## config.mk

```make
export PLATFORM = ihp-sg13g2
export DESIGN_NAME = leve1_trap_ctrl
export DESIGN_NICKNAME = d
export VERILOG_FILES = /design/src/rtl/leve1_trap_ctrl.sv
export SDC_FILE = /design/constraint.sdc
export NUM_CORES = 1
export LEC_CHECK = 0
export BUFFER_PORTS_ARGS = -buffer_cell sg13g2_buf_2
export CAP_MARGIN = 20
export CORE_ASPECT_RATIO = 0.5
export CORE_MARGIN = 30
export CORE_UTILIZATION = 46
export CTS_BUF_LIST = sg13g2_buf_2 sg13g2_buf_4 sg13g2_buf_8
export DETAILED_ROUTE_END_ITERATION = 8
export GPL_TIMING_DRIVEN = 0
export PLACE_DENSITY_LB_ADDON = 0.12
export SLEW_MARGIN = 20
export SYNTH_ARGS = -nofsm -noshare
export SYNTH_HDL_FRONTEND = slang
export SYNTH_SLANG_ARGS = --single-unit
```

## constraint.sdc

```tcl
create_clock -name CLK -period 15.3 [get_ports CLK]
set_clock_uncertainty 0.1 [all_clocks]
set_input_delay 0.765 -clock CLK [delete_from_list [all_inputs] [get_ports CLK]]
set_output_delay 0.765 -clock CLK [all_outputs]
set_load 0.01 [all_outputs]
```

## src/rtl/leve1_trap_ctrl.sv

```systemverilog
// leve1_trap_ctrl: M-mode trap-entry / MRET sequencer that also arbitrates the CSR file port
//    CLK, RST          clock; asynchronous active-high reset
//    TRAP_*, XRET_*    level-held requests, one-cycle ACK pulses
//    PIPE_CSR_*        execute-stage CSR port, passed through while idle
//    PIPE_STALL        pipeline hold while the sequencer owns the CSR port
//    CSR_*             CSR file port; CSR_RD arrives the cycle after CSR_RA
//    MODE              current privilege level
//    REDIRECT(_PC)     one-cycle fetch redirect and its target
module leve1_trap_ctrl #(
   parameter int XLEN = 64
) (
   input  logic            CLK,
   input  logic            RST,
   input  logic            TRAP_REQ,
   input  logic [XLEN-1:0] TRAP_CAUSE,
   input  logic [XLEN-1:0] TRAP_EPC,
   input  logic [XLEN-1:0] TRAP_TVAL,
   output logic            TRAP_ACK,
   input  logic            XRET_REQ,
   output logic            XRET_ACK,
   input  logic [11:0]     PIPE_CSR_RA,
   input  logic [1:0]      PIPE_CSR_WCMD,
   input  logic [11:0]     PIPE_CSR_WA,
   input  logic [XLEN-1:0] PIPE_CSR_WD,
   output logic            PIPE_STALL,
   output logic [11:0]     CSR_RA,
   input  logic [XLEN-1:0] CSR_RD,
   output logic [1:0]      CSR_WCMD,
   output logic [11:0]     CSR_WA,
   output logic [XLEN-1:0] CSR_WD,
   output logic [1:0]      MODE,
   output logic            REDIRECT,
   output logic [XLEN-1:0] REDIRECT_PC
);
   localparam logic [1:0] CSR_NONE  = 2'd0;
   localparam logic [1:0] CSR_WRITE = 2'd3;
   localparam logic [1:0] MODE_M    = 2'd3;
   localparam logic [1:0] MODE_U    = 2'd0;
   typedef enum logic [3:0] {IDLE, T_EPC, T_CAUSE, T_TVAL, T_STAT, T_REDIR, X_RS, X_RE, X_WR, X_REDIR} state_t;
   state_t state_q, state_d;
   logic [XLEN-1:0] cause_q, cause_d, epc_q, epc_d, tval_q, tval_d;
   logic [XLEN-1:0] mstat_q, mstat_d, mtvec_q, mtvec_d;
   logic [1:0] mode_q, mode_d, mpp_q, mpp_d;
   logic [XLEN-1:0] base, vec_tgt, mst_trap, mst_ret;
   assign base    = {mtvec_q[XLEN-1:2], 2'b00};
   // vectored target: carry out of the XLEN-wide add is dropped
   assign vec_tgt = base + {{(XLEN-8){1'b0}}, cause_q[5:0], 2'b00};
   assign MODE    = mode_q;
   always_comb begin
      mst_trap        = mstat_q;
      mst_trap[7]     = mstat_q[3];
      mst_trap[3]     = 1'b0;
      mst_trap[12:11] = mode_q;
      mst_ret         = mstat_q;
      mst_ret[3]      = mstat_q[7];
      mst_ret[7]      = 1'b1;
      mst_ret[12:11]  = MODE_U;
   end
   always_ff @(posedge CLK or posedge RST) begin
      if (RST) begin
         state_q <= IDLE;
         cause_q <= '0;
         epc_q   <= '0;
         tval_q  <= '0;
         mstat_q <= '0;
         mtvec_q <= '0;
         mode_q  <= MODE_M;
         mpp_q   <= '0;
      end else begin
         state_q <= state_d;
         cause_q <= cause_d;
         epc_q   <= epc_d;
         tval_q  <= tval_d;
         mstat_q <= mstat_d;
         mtvec_q <= mtvec_d;
         mode_q  <= mode_d;
         mpp_q   <= mpp_d;
      end
   end
   always_comb begin
      state_d     = state_q;
      cause_d     = cause_q;
      epc_d       = epc_q;
      tval_d      = tval_q;
      mstat_d     = mstat_q;
      mtvec_d     = mtvec_q;
      mode_d      = mode_q;
      mpp_d       = mpp_q;
      TRAP_ACK    = 1'b0;
      XRET_ACK    = 1'b0;
      PIPE_STALL  = state_q != IDLE;
      CSR_RA      = '0;
      CSR_WCMD    = CSR_NONE;
      CSR_WA      = '0;
      CSR_WD      = '0;
      REDIRECT    = 1'b0;
      REDIRECT_PC = '0;
      case (state_q)
         IDLE: begin
            CSR_RA = PIPE_CSR_RA;
            CSR_WA = PIPE_CSR_WA;
            CSR_WD = PIPE_CSR_WD;
            // the faulting instruction does not commit, so its CSR write is dropped
            CSR_WCMD = TRAP_REQ ? CSR_NONE : PIPE_CSR_WCMD;
            if (TRAP_REQ) begin
               TRAP_ACK = 1'b1;
               cause_d  = TRAP_CAUSE;
               epc_d    = {TRAP_EPC[XLEN-1:1], 1'b0};
               tval_d   = TRAP_TVAL;
               state_d  = T_EPC;
            end else if (XRET_REQ) begin
               XRET_ACK = 1'b1;
               state_d  = X_RS;
            end
         end
         T_EPC: begin
            CSR_WCMD = CSR_WRITE;
            CSR_WA   = 12'h341;
            CSR_WD   = epc_q;
            CSR_RA   = 12'h300;
            state_d  = T_CAUSE;
         end
         T_CAUSE: begin
            CSR_WCMD = CSR_WRITE;
            CSR_WA   = 12'h342;
            CSR_WD   = cause_q;
            CSR_RA   = 12'h305;
            mstat_d  = CSR_RD;
            state_d  = T_TVAL;
         end
         T_TVAL: begin
            CSR_WCMD = CSR_WRITE;
            CSR_WA   = 12'h343;
            CSR_WD   = tval_q;
            mtvec_d  = CSR_RD;
            state_d  = T_STAT;
         end
         T_STAT: begin
            CSR_WCMD = CSR_WRITE;
            CSR_WA   = 12'h300;
            CSR_WD   = mst_trap;
            state_d  = T_REDIR;
         end
         T_REDIR: begin
            REDIRECT    = 1'b1;
            REDIRECT_PC = (mtvec_q[1:0] == 2'b01 && cause_q[XLEN-1]) ? vec_tgt : base;
            mode_d      = MODE_M;
            state_d     = IDLE;
         end
         X_RS: begin
            CSR_RA  = 12'h300;
            state_d = X_RE;
         end
         X_RE: begin
            CSR_RA  = 12'h341;
            mstat_d = CSR_RD;
            state_d = X_WR;
         end
         X_WR: begin
            CSR_WCMD = CSR_WRITE;
            CSR_WA   = 12'h300;
            CSR_WD   = mst_ret;
            epc_d    = {CSR_RD[XLEN-1:1], 1'b0};
            mpp_d    = mstat_q[12:11];
            state_d  = X_REDIR;
         end
         X_REDIR: begin
            REDIRECT    = 1'b1;
            REDIRECT_PC = epc_q;
            mode_d      = mpp_q;
            state_d     = IDLE;
         end
         default: state_d = IDLE;
      endcase
      // while reset is held the idle pass-through and request acks are masked too
      if (RST) begin
         TRAP_ACK   = 1'b0;
         XRET_ACK   = 1'b0;
         PIPE_STALL = 1'b0;
         CSR_RA     = '0;
         CSR_WCMD   = CSR_NONE;
         CSR_WA     = '0;
         CSR_WD     = '0;
      end
   end
endmodule

```

==> results list, run 1 <==
- Number of nets in the synthesized netlist: 2,304
- The flow ran to the end, and the final reports show no timing, DRC or antenna violations.
* Min cycle time layout: 3880 ps
- Switching share of total power: between 30% and 40%
- Die ar.: 0.110 mm^2
- Unrepaired setup endpoints after global routing: no
- Gates resized, CTS repair: 0
* Sink count of the clock tree: around 330
* Setup TNS Final: 0 ps
- Area growth from synthesis to layout: 22.3%
- Yosys attributes the largest share of cell area to dfrbpq_1, mux2_1, nand2_1, a22oi_1, a21oi_1.
- The internal portion of the total power is 0.00268 W.
- Pins over their fanout limit: 0
* Hold Path Class: reg2reg
* Power per standard cell area: a little under 100 mW/mm^2
- Post-synthesis instance total: 1,954
- Along the worst hold path, the cell count comes to 1.
* Initial detailed-routing violation count: approximately 1,200
- Clock Tree Root: buf_8
- The floorplan has 50 rows.
* Nature of the critical path startpoint: flip-flop
- Wires add up to 116,000 um.
- The biggest area contributor in the post-synthesis netlist is dfrbpq_1.
- The initial utilization of the core area, before any placement, comes to a little under half.
* Final global-route overflow total: 0
- Final number of hold-violating endpoints: 0
* Number of global-route vias before repair: 18,000
- CTS Buffer Depth: 3
- Worst-skew pair later-pin latency: just over 300 ps
- Data on the critical path is required at its endpoint by 14,440 ps.
- In the final layout, the multi-input gates occupy 0.0148 mm^2.
- Number of top-level design ports: a little over 500
- Crit path capture type: primary output
* Pins over their slew limit: 0
* Clock power share: 13.1%
* Number of max-cap violations: 0
- IR analysis of the VDD net gives a maximum drop of approximately 0.0031 V.
- Share of cells above drive strength 1: 23.7%
* Average size of a mapped cell: 16.9 um^2
* Diode count: 0
- Summed over all nets, the switching power comes to 0.00122 W.
* Final net count: 3,060
- TritonCTS built the clock tree.
* Total core area: 0.0716 mm^2
* Average routed wire per standard cell: 42.9 um
* Clock transition at the registers of the reported paths: 30 ps
- In this run the remaining antenna-violating nets after routing total 0.
- Summed over all cells, the static leakage comes to 2190 nW.
- Most frequent standard cell in the layout excluding fill and tap cells: buf_2
- After the flow finishes, the layout carries non-filler instances totaling roughly 2,700.
* # H-tree levels: 3
- Worst-Margin Slew: 483 ps
* FMAX: 258 MHz
* Width of the chip: 439 um
* Global router's overall resource usage: 13.3%
* Cells after DPL: 2,658
* Cells on worst reg2reg path: 14
- Setup Buffers After CTS: 0
- Detailed-placement wirelength estimate: 98,000 um
- After filler insertion, the fill cell instance count of the layout stands at ~4,000.
- The worst path uses 25.4% of the clock period.
- The share of total power dissipated in sequential elements is 48.8%.
- The number of antenna violations at the first check in global routing is 0.
* TritonCTS buffer count: 50
- Commonest cells after routing, fill and taps aside: buf_2, buf_1, dfrbpq_1, mux2_1, nand2_1
- Headroom to the max-slew limit came out at between 80% and 90%.
- Warnings, synthesis: 1
- Across the whole layout, storage elements account for 0.0160 mm^2.
* Count of state elements after synthesis: 327
- The share of synthesized area in the top cell type comes to 48.5%.
* Maximum number of pins on one net before global-route repair: 9
- Tap cells: 0
- Setup-failing EPs final: 0
* Number of remaining DRC errors: 0
* Cell area after synthesis: about 0.033 mm^2
- The final route contains 17,700 vias.
- The first detailed-routing pass ran for 7 iterations.
- Buffers added on ports: 505
- Die height: roughly 250 um
* Portion of total power attributed to combinational logic: 38.1%
- Routability cong.: 0.581
- Netlist cell types: 33
- Hold_buf cts: 0
* Start-to-end type of the worst setup path: reg2out
- The first global-routing pass estimated between 150,000 and 200,000 um of wire.
* Maximum net fanout on the critical path: 8
- After detailed routing, the number of vias per cell comes to 6.52.
* Sequential element share of the synthesized area: 48.5%
- Arrival time reported for the critical path endpoint: 3010 ps
-- power by group through the flow --
stage / Sequential [W] / Combinational [W] / Clock [W]
3_3_place_gp: 0.00195 / 0.00135 / 0
4_1_cts: 0.00190 / 0.00147 / 0.000505
3_5_place_dp: 0.00191 / 0.00147 / 0
6_report: 0.00190 / 0.00149 / 0.000511
2_1_floorplan: 0.00188 / 0.000925 / 0
5_1_grt: 0.00193 / 0.00161 / 0.000537
-- cell families after synthesis --
group,count (synthesis),share of synthesized area (%)
other,1,0.0220
multiplexers,246,13.5
buffers and inverters,269,6.64
flip-flops,327,48.5
XOR/XNOR,16,0.703
AND/OR/NAND/NOR,677,18.3
AO/OA/AOI/OAI,418,12.4
-- flip-flops by register name (all words and copies together) (netlist names) --
signal and count:
epc_q 63, tval_q 64, MODE 2, mtvec_q 64, state_q 4, mpp_q 2, mstat_q 64, cause_q 64
-- metal layers --
metal / vias up / GRT usage, % / wire [um] / part of all wire [%]
Metal1: 8676 / - / - / -
Metal2: 8440 / 31.4 / 58700 / 50
Metal3: 571 / 22.4 / 53100 / 46
Metal4: 25 / 0.289 / 4070 / 3.5
Metal5: - / 0.134 / 541 / 0.46
-- stage by stage --
step	cell area, um^2	total power, W	utilization [%]	hold WS, ps	setup WS [ps]
after detailed placement	39100	0.00338	54.6	169	11670
after global routing	40400	0.00407	56.5	193	11080
after CTS	40400	0.00388	56.5	182	11300
final	40400	0.00390	56.5	182	11420
after global placement	37600	0.00330	52.6	176	5810
after floorplan	33000	0.00280	-	158	8300
-- worst paths after layout --
kind / from / to / slack [ps]
max: state_q[1]$_DFFE_PP0P_ / CSR_WD[36] / 11420
min: mpp_q[1]$_DFFE_PP0P_ / MODE[1]$_DFFE_PP1P_ / 180
max reg2reg: state_q[0]$_DFFE_PP0P_ / epc_q[1]$_DFFE_PP0P_ / 12340
min reg2reg: mpp_q[1]$_DFFE_PP0P_ / MODE[1]$_DFFE_PP1P_ / 180
max in group asynchronous: RST / mstat_q[5]$_DFFE_PP0P_ / 13010
min in group asynchronous: RST / mtvec_q[9]$_DFFE_PP0P_ / 1140
-- area by class of cell --
type	count	area share, %
tie	1	0.0180
timing repair buffer	704	14.9
inverter	32	0.431
multi-input combinational	1357	36.7
buffer	237	4.99
sequential	327	39.6
clock buffer	57	3.33
clock inverter	1	0.0135
-- synthesized netlist by cell type, drive strengths merged --
library cell	n
and2	100
nand4	55
nand3	88
a221oi	2
nand2	212
a22oi	141
tielo	1
nor3	21
xor2	7
mux2	246
nor2b	10
or2	6
nor2	94
and3	7
inv	32
and4	5
nand3b	7
dfrbpq	327
o21ai	119
or4	33
xnor2	9
or3	6
a21o	9
buf	237
nor4	19
nand2b	14
a21oi	147
-- worst max-delay path, stage by stage (launching register included) --
cell and delay [ps]:
dfrbpq_1 170, buf_2 70, buf_1 160, inv_1 160
nor4_1 410, buf_1 290, buf_1 400, buf_1 280
buf_1 340, a22oi_1 140, nand2_1 50, a21oi_1 40
nor2_1 70, buf_2 100
No activity file was read; power rests on OpenSTA's default activity.
==> run 2: changes to the inputs <==
==> constraint.sdc (replaced) <==
create_clock -name CLK -period 3.1 [get_ports CLK]
set_clock_uncertainty 0.1 [all_clocks]
set_input_delay 0.155 -clock CLK [delete_from_list [all_inputs] [get_ports CLK]]
set_output_delay 0.155 -clock CLK [all_outputs]
set_load 0.01 [all_outputs]
==> run 2 against run 1 <==
Effect of this change:
- largest power group unchanged
- first-iteration DRC count increased by 28%
- setup slack got worse by 11000 ps
- combinational power increased to 5.1 times the previous value
- sequential power increased to 5.0 times the previous value
- largest cell class unchanged
- critical endpoint is now REDIRECT_PC[42]
- flip-flop and latch count unchanged
- global-route usage increased by 0.56 points
- routed wire length increased by 4.0%
==> results list, run 2 (synthesis results as in run 1) <==
* Total core area: just over 0.07 mm^2
* Setup-failing EPs final: 0
- Relative to the synthesized area, the layout overhead comes to 35.0%.
- The first detailed-routing pass ran for 5 iterations.
- The floorplan step set the die width to approximately 440 um.
- Relative contribution of sequential cells to total power: 48.1%
- The detailed router finished its first iteration with 1,525 violations.
* Routability cong.: 0.580
- Sink count of the clock tree: 327
* Unrepaired setup endpoints after global routing: no
- CTS Buffer Depth: 3
* Clock power share: 12.9%
- # H-tree levels: 3
- In the finished design, the share of the clock period the worst path needs comes to 94.3%.
- Die height: 250 um
- The number of antenna violations at the first check in global routing was 0.
- Across the VDD grid, the largest voltage drop is 0.0158 V.
- Min-Delay Path Depth: 4
* Average routed wire per standard cell: 40.8 um
- The count of buffers added on input and output ports is between 500 and 600.
- The cell sitting at the root of the clock tree is a buf_8.
- Setup Buffers After CTS: 0
- Setup TNS Final: 0 ps
- Clock transition at the registers of the reported paths: 40 ps
* Diode count: 0
* Nature of the critical path startpoint: flip-flop
- Buffers inserted during clock tree synthesis total 50.
- The analysis attributes to net switching a power of 0.00616 W.
- The max-fanout violation count came to 0.
- Number of max-cap violations: 0
- The first global-routing pass estimated 167,000 um of wire.
* Cells on worst reg2reg path: 14
- Most frequent standard cell in the layout excluding fill and tap cells: buf_2
- Num rows: 50
- Tightest slew margin relative to the limit: 80.0%
- The via count of the first global-routing pass is ~19,000.
* Worst-Margin Slew: 501 ps
- For the worst setup path, the data arrival time is 2670 ps.
- Share of cells above drive strength 1: 22.0%
- Net switching is 31.5% of the power.
- Number of vias per cell after detailed routing: 6.40
* Die ar.: 0.110 mm^2
* Final Instance Count excl. Fillers: 2,969
- Number of remaining DRC errors: 0
- Crit path capture type: primary output
- Total via count after detailed routing: 19,000
- After detailed placement, the design holds a cell count of 2,655.
- CTS tree: built
- Global routing used between 10 and 15% of the available tracks.
* Initial standard-cell utilization of the core: between 40% and 50%
* LEAKAGE: 2030 nW
- After global routing the overflow that remains totals 0.
* Commonest cells after routing, fill and taps aside: buf_2, buf_1, dfrbpq_1, dlygate4sd3_1, mux2_1
- During I/O placement, the number of pins put on the boundary was just over 500.
* FMAX: 342 MHz
* Power per standard cell area: 438 mW/mm^2
* Portion of total power attributed to combinational logic: 39.0%
- The critical path in this run is classified as reg2out.
- Final WL: 121,000 um
* Post-route ant nets: 0
- Design internal power: 0.0134 W
- Final net count: 3,313
* Pins over their slew limit: 0
- The clock reaches the later pin of the worst-skew pair after 320 ps.
* Maximum number of pins on one net before global-route repair: 11
* Final number of hold-violating endpoints: 0
- Detailed-placement wirelength estimate: 98,600 um
- Run status: finished clean
- Tap cells: 0
- Hold Path Class: in2reg
- Min cycle time layout: 2920 ps
- Maximum net fanout on the critical path: 8
* Worst endpoint required time: 2840 ps
[run 2: cell count changes in the layout (fill, tap and decap cells not counted)]
| cell | previous run | this run |
|---|---|---|
| inv_4 | 0 | 1 |
| dlygate4sd3_1 | 0 | 255 |
| buf_2 | 567 | 574 |
| nor4_2 | 3 | 4 |
| buf_1 | 359 | 350 |
| nor4_1 | 16 | 15 |
| inv_1 | 33 | 32 |
[run 2: timing repair]
action,in CTS,in global routing
gates cloned,0,0
endpoints found under the hold margin,318,1
gates resized for setup,3,5
hold buffers,254,1
endpoints found under the setup margin,24,18
pin swaps,0,0
[run 2: critical path, cell delays in order (launching register included)]
cell and delay [ps]:
dfrbpq_1 210, buf_16 90, nand4_1 140, buf_4 130, nor4_2 390, and4_1 360, nand4_1 160, buf_4 150
buf_4 110, buf_1 210, nand3_1 100, nand4_1 150, buf_2 140
[run 2: layout make-up]
class / count / area, um^2
Buffer: 237 / 2020
Clock buffer: 57 / 1340
Clock inverter: 1 / 5.44
Fill cell: 3696 / 27000
Inverter: 32 / 180
Multi-Input combinational cell: 1357 / 14800
Sequential cell: 327 / 16000
Tie cell: 1 / 7.26
Timing Repair Buffer: 957 / 10200
[run 2: through the flow]
step / util, % / total power [W] / worst slack, ps / hold slack (ps) / instance area, um^2
CTS: 62.3 / 0.0194 / 9.75 / 2.17 / 44600
floorplan: - / 0.0137 / 990 / 151 / 33000
detailed placement: 54.6 / 0.0167 / 33.0 / 172 / 39000
finish: 62.3 / 0.0196 / 176 / 58.6 / 44600
global route: 62.3 / 0.0204 / 5.79 / 23.2 / 44600
global placement: 52.6 / 0.0161 / 112 / 166 / 37600
[run 2: worst paths after layout]
check / start / endpoint / slack [ps]
max: mtvec_q[12]$_DFFE_PP0P_ / REDIRECT_PC[42] / 180
min in group asynchronous: RST / mtvec_q[5]$_DFFE_PP0P_ / 590
max in group asynchronous: RST / mtvec_q[35]$_DFFE_PP0P_ / 1630
max reg2reg: state_q[0]$_DFFE_PP0P_ / epc_q[9]$_DFFE_PP0P_ / 220
min reg2reg: mpp_q[1]$_DFFE_PP0P_ / MODE[1]$_DFFE_PP1P_ / 180
min: TRAP_EPC[9] / epc_q[9]$_DFFE_PP0P_ / 60
[run 2: power by group through the flow]
stage | clock network, W | registers, W | logic (W)
after floorplan | 0 | 0.00915 | 0.00456
after global placement | 0 | 0.00945 | 0.00669
after detailed placement | 0 | 0.00944 | 0.00723
after CTS | 0.00251 | 0.00939 | 0.00749
after global routing | 0.00265 | 0.00955 | 0.00821
final | 0.00253 | 0.00941 | 0.00762
[run 2: per-layer routing]
| metal | wire (um) | part of all wire (%) | global-route usage, % |
|---|---|---|---|
| Metal3 | 53300 | 44 | 22.5 |
| Metal2 | 62400 | 51 | 33.4 |
| Metal5 | 1150 | 0.95 | 0.444 |
| Metal4 | 4340 | 3.6 | 0.228 |
==> run 3: changes to the inputs <==
--- a/config.mk
+++ b/config.mk
@@ -14,6 +14,7 @@
 export DETAILED_ROUTE_END_ITERATION = 8
 export GPL_TIMING_DRIVEN = 0
 export PLACE_DENSITY_LB_ADDON = 0.12
+export RECOVER_POWER = 25
 export SLEW_MARGIN = 20
 export SYNTH_ARGS = -nofsm -noshare
 export SYNTH_HDL_FRONTEND = slang
==> constraint.sdc (replaced) <==
create_clock -name CLK -period 3.1 [get_ports CLK]
set_clock_uncertainty 0.1 [all_clocks]
set_input_delay 0.155 -clock CLK [delete_from_list [all_inputs] [get_ports CLK]]
set_output_delay 0.155 -clock CLK [all_outputs]
set_load 0.1 [all_outputs]
==> run 3 against run 2 <==
Effect of this change:
- routed wire length about the same
- die area is the same
- count of clock-buffer cells in the layout is the same
- cell area is 0.12% higher
- core utilization grew 0.076 points
- register-to-register slack improved by 20 ps
- sequential share of layout area hardly changed
- global-route usage did not move
- sequential power hardly changed
- hold slack improved by 9.2 ps
- critical path depth up 1
- critical path type unchanged
- highest routed layer unchanged
==> results list, run 3 (synthesis results as in run 1) <==
* Run status: finished clean
* Min-Delay Path Depth: 5
* Antenna violations before repair: 0
- Static timing analysis puts the maximum clock frequency at roughly 340 MHz.
- For the worst-skew pair, the clock arrives at the later sink with an insertion delay of 320 ps.
- Final number of hold-violating endpoints: 0
- At the pin with the least slew margin, the transition time is 495 ps.
* Post-route ant nets: 0
* Number of top-level design ports: 510
- Number of max-cap violations: 0
- Nature of the critical path startpoint: flip-flop
- Average routed wire per standard cell: 40.8 um
- WL Metal2: 62,100 um
* TritonRoute pass-1 iters: 5
- The clock tree synthesis step divided the H-tree into 3 levels.
- The die covers 0.110 mm^2.
* Peak per-stage delay on the critical path: 310 ps
* Power per standard cell area: 488 mW/mm^2
- Area after DPL: 0.0390 mm^2
- Walking the worst path, the cells encountered are buf_2, a22oi_1, o21ai_1, buf_2, buf_1, a21oi_1, buf_2, nor3_1, buf_2, buf_1, nand4_1, nand4_1, buf_2.
- The worst path in the final design needs a cycle of about 2900 ps, including I/O delays and setup.
* Detail Route Metal3 WL: 53,300 um
- Measured along the y axis, the die boundary spans between 200 and 250 um.
- In this run the tool buffered the top-level ports with 505 buffer cells.
- Arrival time reported for the critical path endpoint: 2660 ps
- Pins over their slew limit: 0
- In the detailed route, the total length drawn on Metal4 is between 4000 and 5000 um.
* Maximum VDD drop: 0.0158 V
- TritonCTS buffer count: 50
- In this run the tightest slew margin relative to its limit is 80.2%.
- After global routing the overflow that remains totals 0.
* Area growth from synthesis to layout: 35.1%
- Routability cong.: 0.580
- CTS Buffer Depth: 3
- Diode count: 0
- For this design the static power due to leakage is approximately 2000 nW.
- Total core area: a little over 0.07 mm^2
- The final layout contains routed wiring with a total length of between 100,000 and 150,000 um.
* Most used cell, CP: buf_2
- The design received a total of 0 well taps at floorplan.
* Clock Tree Root: buf_8
* Clock transition at the registers of the reported paths: 30 ps
* Layout Cell Area excl Fill: between 0.04 and 0.05 mm^2
- The worst setup path is of the reg2out kind.
- Setup slack closes at 183 ps.
* Commonest cells after routing, fill and taps aside: buf_2, buf_1, dfrbpq_1, dlygate4sd3_1, mux2_1
- CTS tree: built
* Number of remaining DRC errors: 0
* Initial standard-cell utilization of the core: 46.2%
* Width of the chip: 439 um
* Worst endpoint required time: 2840 ps
* Maximum number of pins on one net before global-route repair: 11
- Among all stages on the critical path, the largest delay is contributed by nor3_1.
* Total via count after detailed routing: 19,000
- The max-fanout violation count came to 0.
* Place WS: -99.7 ps
- For this block, the initial DRC count from the detailed router was 1,541.
- Global routing used approximately 14% of the available tracks across all layers.
- Number of global-route vias before repair: 19,400
- Sink count of the clock tree: between 300 and 400
- Cells on worst reg2reg path: 14
- Setup repair after global routing left no endpoint under its margin.
- Detailed-placement wirelength estimate: 98,600 um
- Setup violations remaining at the end of the flow were counted as 0.
* Num rows: 50
- Hold Path Class: in2reg
- Wire length of the first global-routing pass: 167,000 um
* Number of vias per cell after detailed routing: 6.39
* Final clock period utilization by the worst path: 94.1%
- The net count of the finished layout is 3,315.
* Crit path capture type: primary output
- Of the cells placed in the final design, the portion with a size suffix greater than 1 is 22.1%.
* Maximum net fanout on the critical path: 8
- Most frequent standard cell in the layout excluding fill and tap cells: buf_2
## run 3: cell types whose count changed in the layout (fill, tap and decap cells not counted), sizes merged
cell,previous run,this run
buf,996,998
## run 3: through the flow
step	utilization, %	setup TNS, ps	cells	total power [W]	hold WS, ps
floorplan	-	0	1954	0.0159	151
global placement	52.6	0	2459	0.0183	166
detailed placement	54.6	-579	2655	0.0189	172
CTS	62.3	0	2967	0.0216	2.17
global route	62.4	0	2971	0.0226	23.2
finish	62.4	0	2971	0.0218	67.7
## run 3: power by group
group	switching (W)	total (W)	internal (W)
Clock	0.00117	0.00253	0.00135
Combinational	0.00638	0.00983	0.00345
Sequential	0.000791	0.00941	0.00862
Total	0.00834	0.0218	0.0134
## run 3: per-layer routing
metal   GRT usage, %  up-vias  part of all wire, %
Metal4         0.228       42                  3.8
Metal1             -     9178                    -
Metal2          33.4     9101                   51
Metal5         0.444        -                 0.94
Metal3          22.5      676                   44
## run 3: layout make-up
| type | count | area, um^2 |
|---|---|---|
| Clock buffer | 57 | 1340 |
| Tie cell | 1 | 7.26 |
| Timing Repair Buffer | 959 | 10200 |
| Sequential cell | 327 | 16000 |
| Buffer | 237 | 2030 |
| Fill cell | 3698 | 26900 |
| Multi-Input combinational cell | 1357 | 14800 |
| Clock inverter | 1 | 5.44 |
| Inverter | 32 | 180 |
## run 3: final timing paths
| kind | startpoint | end | slack, ps |
|---|---|---|---|
| setup / recovery | cause_q[1]$_DFFE_PP0P_ | REDIRECT_PC[37] | 180 |
| hold / removal | XRET_REQ | state_q[1]$_DFFE_PP0P_ | 70 |
| setup reg to reg | state_q[0]$_DFFE_PP0P_ | epc_q[9]$_DFFE_PP0P_ | 240 |
| hold reg to reg | mpp_q[1]$_DFFE_PP0P_ | MODE[1]$_DFFE_PP1P_ | 180 |
| max in group asynchronous | RST | mtvec_q[35]$_DFFE_PP0P_ | 1600 |
| min in group asynchronous | RST | mtvec_q[5]$_DFFE_PP0P_ | 610 |
## run 3: timing repair
action                     CTS  global route
hold buffers               254             1
setup buffers                0             2
setup endpoints to repair   30            43
hold endpoints to repair   318             1
pin swaps                    0             2
gates resized for setup      7             9
## run 3: critical path: cells and delay by family (launching register included)
family                 cells  cell delay [ps]
AO/OA/AOI/OAI              3              340
buffers and inverters      7             1230
flip-flops                 1              170
AND/OR/NAND/NOR            3              590
